==> config.mk <==
export PLATFORM = ihp-sg13g2
export DESIGN_NAME = alu
export DESIGN_NICKNAME = d
export VERILOG_FILES = /design/src/rtl/alu.sv
export SDC_FILE = /design/constraint.sdc
export NUM_CORES = 1
export LEC_CHECK = 0
export ABC_AREA = 1
export BUFFER_PORTS_ARGS = -buffer_cell sg13g2_buf_2
export CAP_MARGIN = 20
export CORE_MARGIN = 24
export CORE_UTILIZATION = 55
export DETAILED_ROUTE_END_ITERATION = 7
export GPL_TIMING_DRIVEN = 0
export HOLD_SLACK_MARGIN = 0.06
export PLACE_DENSITY = 0.8
export REMOVE_ABC_BUFFERS = 1
export SETUP_SLACK_MARGIN = 0.02
export SLEW_MARGIN = 20
export SYNTH_ARGS = -nofsm -noshare
export SYNTH_HDL_FRONTEND = slang
export SYNTH_SLANG_ARGS = --single-unit
==> constraint.sdc <==
create_clock -name clk -period 9.2 [get_ports clk]
set_input_delay 1.38 -clock clk [delete_from_list [all_inputs] [get_ports clk]]
set_output_delay 1.38 -clock clk [all_outputs]
set_load 0.02 [all_outputs]
==> src/rtl/alu.sv <==
// Registered 16-bit execute-stage ALU: result and {Z,C,F,N,L} status are updated every rising edge.
// Flags that an operation does not define keep their previous registered values.
module alu #(
  parameter int WIDTH = 16
) (
  input  logic             clk,
  input  logic             reset,
  input  logic [WIDTH-1:0] A,
  input  logic [WIDTH-1:0] B,
  input  logic [4:0]       Opcode,
  output logic [WIDTH-1:0] C,
  output logic [4:0]       Flags
);

  typedef enum logic [4:0] {
    OP_AND  = 5'b00001,
    OP_OR   = 5'b00010,
    OP_XOR  = 5'b00011,
    OP_NOT  = 5'b00100,
    OP_ADD  = 5'b00101,
    OP_ADDU = 5'b00110,
    OP_ADDC = 5'b00111,
    OP_SUB  = 5'b01001,
    OP_SUBC = 5'b01010,
    OP_CMP  = 5'b01011,
    OP_CMPU = 5'b01100,
    OP_MOV  = 5'b01101,
    OP_MUL  = 5'b01110,
    OP_LSH  = 5'b10000,
    OP_RSH  = 5'b10001,
    OP_ARSH = 5'b10010
  } opcode_t;

  localparam int ZB = 4;
  localparam int CB = 3;
  localparam int FB = 2;
  localparam int NB = 1;
  localparam int LB = 0;
  localparam int SH = $clog2(WIDTH);

  logic [WIDTH-1:0]   res;
  logic [4:0]         nflags;
  logic               add_cin;
  logic               sub_cin;
  logic [WIDTH:0]     sum;
  logic [WIDTH:0]     diff;
  logic [2*WIDTH-1:0] prod;
  logic [SH-1:0]      shamt;

  always_comb begin
    add_cin = (Opcode == OP_ADDC) && Flags[CB];
    sub_cin = (Opcode == OP_SUBC) && Flags[CB];
    // Bit WIDTH of the zero-extended sum is the carry; of the difference it is the borrow.
    sum   = {1'b0, A} + {1'b0, B} + {{WIDTH{1'b0}}, add_cin};
    diff  = {1'b0, A} - {1'b0, B} - {{WIDTH{1'b0}}, sub_cin};
    prod  = {{WIDTH{A[WIDTH-1]}}, A} * {{WIDTH{B[WIDTH-1]}}, B};
    shamt = B[SH-1:0];
    res    = '0;
    nflags = Flags;
    case (Opcode)
      OP_AND, OP_OR, OP_XOR, OP_NOT, OP_MOV, OP_MUL, OP_LSH, OP_RSH, OP_ARSH: begin
        case (Opcode)
          OP_AND:  res = A & B;
          OP_OR:   res = A | B;
          OP_XOR:  res = A ^ B;
          OP_NOT:  res = ~A;
          OP_MOV:  res = B;
          OP_MUL:  res = prod[WIDTH-1:0];
          OP_LSH:  res = A << shamt;
          OP_RSH:  res = A >> shamt;
          default: res = WIDTH'($signed(A) >>> shamt);
        endcase
        nflags[ZB] = (res == '0);
        nflags[NB] = res[WIDTH-1];
      end
      OP_ADD, OP_ADDU, OP_ADDC: begin
        res = sum[WIDTH-1:0];
        nflags[ZB] = (res == '0);
        nflags[NB] = res[WIDTH-1];
        nflags[CB] = sum[WIDTH];
        nflags[FB] = (A[WIDTH-1] == B[WIDTH-1]) && (res[WIDTH-1] != A[WIDTH-1]);
      end
      OP_SUB, OP_SUBC: begin
        res = diff[WIDTH-1:0];
        nflags[ZB] = (res == '0);
        nflags[NB] = res[WIDTH-1];
        nflags[CB] = diff[WIDTH];
        nflags[FB] = (A[WIDTH-1] != B[WIDTH-1]) && (res[WIDTH-1] != A[WIDTH-1]);
      end
      OP_CMP, OP_CMPU: begin
        res = diff[WIDTH-1:0];
        nflags[ZB] = (A == B);
        nflags[NB] = ($signed(A) < $signed(B));
        nflags[LB] = (A < B);
        nflags[CB] = diff[WIDTH];
        nflags[FB] = (A[WIDTH-1] != B[WIDTH-1]) && (res[WIDTH-1] != A[WIDTH-1]);
      end
      default: res = '0;
    endcase
  end

  always_ff @(posedge clk) begin
    if (reset) begin
      C     <= '0;
      Flags <= '0;
    end else begin
      C     <= res;
      Flags <= nflags;
    end
  end

endmodule

==> impl.org <==
** Die
- For this configuration, the core starts out at a cell density of 56.0%.
- I/O pin count :: 60
- The floorplan step defined a die boundary enclosing between 0.05 and 0.06 mm2.
- The floorplan step defined a core boundary enclosing 0.0307 mm2.
- Across the placement rows, the number of tap cells is 0.
- The floorplan step set the die height to ~220 um.
- # rows :: 46
- In this run the horizontal extent of the chip is between 200 and 250 um.

** Yosys
- After synthesis the netlist holds a flip-flop and latch count of 21.
- Total of warnings raised by yosys :: 1
- The largest total area in the synthesized netlist belongs to nand2_1.
- Synthesis handed over a netlist of 1802 instances.
- The most common cell in the synthesized netlist is nand2_1.
- After synthesis, the cell types taking the most area are nand2_1 16%, xnor2_1 12%, nor2_1 9.0%, a21oi_1 8.1%, inv_1 7.0%.
- Share of the yosys chip area belonging to registers :: ~6%
- After synthesis, the largest area contributor takes up ~16% of total cell area.
- The netlist uses 36 different library cells.
- Mapped Area :: around 0.017 mm2
- The most used flip-flop cell after synthesis is dfrbpq_1.
- Average instance area after synthesis :: 9.54 um2
- The commonest cells after synthesis are 377 x nand2_1, 222 x inv_1, 214 x nor2_1, 153 x a21oi_1, 140 x xnor2_1.

** Global route
- Maximum number of pins on one net before global-route repair :: 9
- Vias in the first global route :: approximately 11k
- First-pass GRT wire length :: approximately 69 mm
- Global routing used 11.4% of the available tracks across all layers.
- Residual overflow from global routing :: 0
- The number of antenna violations at the first check in global routing is 0.

** Clocking
- Total setup buffers inserted after CTS :: 0
- Clock tree from TritonCTS :: done
- Quantity of hold-fixing buffers added after cts :: 0
- The clock reaches the later pin of the worst-skew pair after ~0.14 ns.
- The tree is rooted in a buf_8.
- The clock passes through at most 2 buffers.
- CTS saw 21 sinks.
- Clock tree synthesis inserted a total of 5 buffers.
- After clock tree synthesis, the repair step resized 0 gates.
- Clock-pin slew was measured on the worst setup and hold paths at ~0.030 ns.
- In this run the number of H-tree levels came out at 2.

** Detailed routing
- Count of TritonRoute iterations in the first routing pass :: 5
- Dividing the detail-routed wire length by the instance count gives between 20 and 25 um.
- The count of nets left with antenna violations once routing finished came out at 0.
- Avg Vias per Cell :: roughly 6.3
- In the routed design, unresolved DRC markers number 0.
- The first routing iteration left between 900 and 1k violations.
- Routed wire length :: between 40 and 50 mm
- Number of vias after detailed routing :: ~12k

** Power and ir drop
- IR analysis of the VDD net gives a maximum drop of around 0.0024 V.
- Leakage power :: 872 nW
- Areal power density over the cells :: approximately 61 mW/mm2

** Hold path
- Hold Crit Depth :: 2
- Worst Hold Launch :: Flags[0]
- The path with the worst hold slack has its endpoint at Flags[0].
- The worst hold path belongs to the class reg -> reg.

** STA
- For this run, the top clock speed supported by timing is between 150 and 200 MHz.
- Final setup fails :: 0
- Share of the clock period used by the worst path :: a little under three fifths
- Final Max Slew Viols :: 0
- Final setup skew :: around 0.0037 ns
- Setup total negative slack on the finished layout was measured at 0 ns.
- Setup repair after global routing left no endpoint under its margin.
- Hold Fails Final Rpt :: 0
- The max-fanout violation count was 0.
- For the pin with the worst max-slew slack, the measured transition is 0.415 ns.
- Shortest period the worst path allows :: approximately 5.3 ns
- Worst rel slew slack :: between 80% and 90%
- Final setup slack of the worst path :: a little under 4 ns

** Place
- Port Buf Inserts :: 59
- Worst slack, placed :: 3.95 ns
- Summing all placed instances gives a cell area of roughly 0.017 mm2.
- Routability congestion estimate from global placement :: between 0.5 and 0.6
- Detailed placement finished with a half-perimeter wire length of roughly 40 mm.

** Worst setup path
- Most frequent CP cell :: nand2_1
- The critical path in this run is classified as in -> reg.
- In this run the critical register-to-register path is launched from Flags[3].
- CP required :: approximately 9.2 ns
- Highest net fanout along the worst path :: 8
- R2r endpoint :: Flags[4]
- Reg-to-reg setup timing slack :: 6.03 ns
- The worst register-to-register path has a depth of 30.
- Delay of the slowest cell on the worst path :: between 0.2 and 0.25 ns
- STA classifies the critical path startpoint as a primary input.
- STA classifies the critical path endpoint as a flop.
- Worst Path Arrival :: 5.30 ns
- Critical-path top delay cell :: buf_1

** Run status
- The flow ran to the end, and the final reports show no timing, DRC or antenna violations.

** Cells and area
- With fillers left out, the area of the finished cells amounts to 0.0176 mm2.
- Area overhead of the layout relative to synthesis :: 2.38%
- Fraction of layout cells with a size suffix above 1 :: 7.01%
- The number of antenna diodes in the final layout is 0.
- After the last flow step, the layout net total stands at between 1.5k and 2k.

** Flow run
- Across the run, the number of max-cap violations was 0.
## worst max-delay path: cells and delay by family
kind	cells	cell delay, ns
XOR/XNOR	1	0.14
AND/OR/NAND/NOR	24	1.86
buffers and inverters	8	1.13
AO/OA/AOI/OAI	5	0.78
## how the worst max path moves through the flow
stage,from,endpoint,cells after the start
finish,B[0],Flags[4],38
floorplan,Opcode[0],Flags[4],27
global route,B[0],Flags[4],38
CTS,B[0],Flags[4],38
global placement,B[2],Flags[4],24
detailed placement,B[0],Flags[4],38
## report_power, final
group / internal, mW / total (mW) / switching (mW)
clock: 0.0411 / 0.0675 / 0.0258
combinational: 0.369 / 0.878 / 0.508
sequential: 0.131 / 0.132 / 0.00149
total: 0.541 / 1.08 / 0.535
## cells by family (layout without fill, tap and decap cells)
kind of cell	count (synthesis)	count (layout)	share of synthesized area, %
flip-flops	21	21	5.98
AO/OA/AOI/OAI	317	317	17.9
AND/OR/NAND/NOR	918	918	43.5
XOR/XNOR	210	210	17.7
buffers and inverters	329	404	14.3
other	1	21	0.0422
multiplexers	6	6	0.633
## cell type report
type | instances | area [um2]
multi-input combinational | 1451 | 13700
fill | 1905 | 13100
inverter | 235 | 1310
timing repair buffer | 161 | 1280
sequential | 21 | 1030
tie | 21 | 152
clock buffer | 5 | 118
clock inverter | 3 | 16.3
## placed cells by master (no fill, tap or decap), drive strengths merged
cell | Yosys | layout
nand3 | 119 | 119
xnor2 | 140 | 140
nand4 | 16 | 16
nand2b | 55 | 55
nor2 | 220 | 220
o21ai | 96 | 96
nor2b | 42 | 42
xor2 | 70 | 70
dfrbpq | 21 | 21
nand3b | 10 | 10
a21o | 13 | 13
a22oi | 40 | 40
buf | 94 | 166
or2 | 3 | 3
inv | 235 | 238
nand2 | 410 | 410
a21oi | 158 | 158
nor4 | 14 | 14
mux2 | 6 | 6
nor3 | 14 | 14
and3 | 1 | 1
tiehi | 1 | 21
a221oi | 10 | 10
and2 | 14 | 14
## state kept, by name (all words and copies together) (netlist names)
name and flops:
C 16, Flags 5
## per-layer routing
layer | wire length (um) | vias to the layer above | track usage [%]
Metal3 | 20500 | 828 | 19.0
Metal2 | 19400 | 5268 | 26.5
Metal4 | 4920 | 27 | 0.705
Metal1 | - | 5895 | -
Metal5 | 357 | - | 0.109
## stage by stage
stage / util [%] / std cells / total power, mW / hold slack [ns]
floorplan: - / 1728 / 0.830 / 0.365
global placement: 54.5 / 1787 / 0.953 / 0.319
CTS: 57.3 / 1897 / 1.06 / 0.335
detailed placement: 56.9 / 1889 / 0.994 / 0.327
global route: 57.3 / 1897 / 1.17 / 0.348
finish: 57.3 / 1897 / 1.08 / 0.330
No activity file was read; power rests on OpenSTA's default activity.
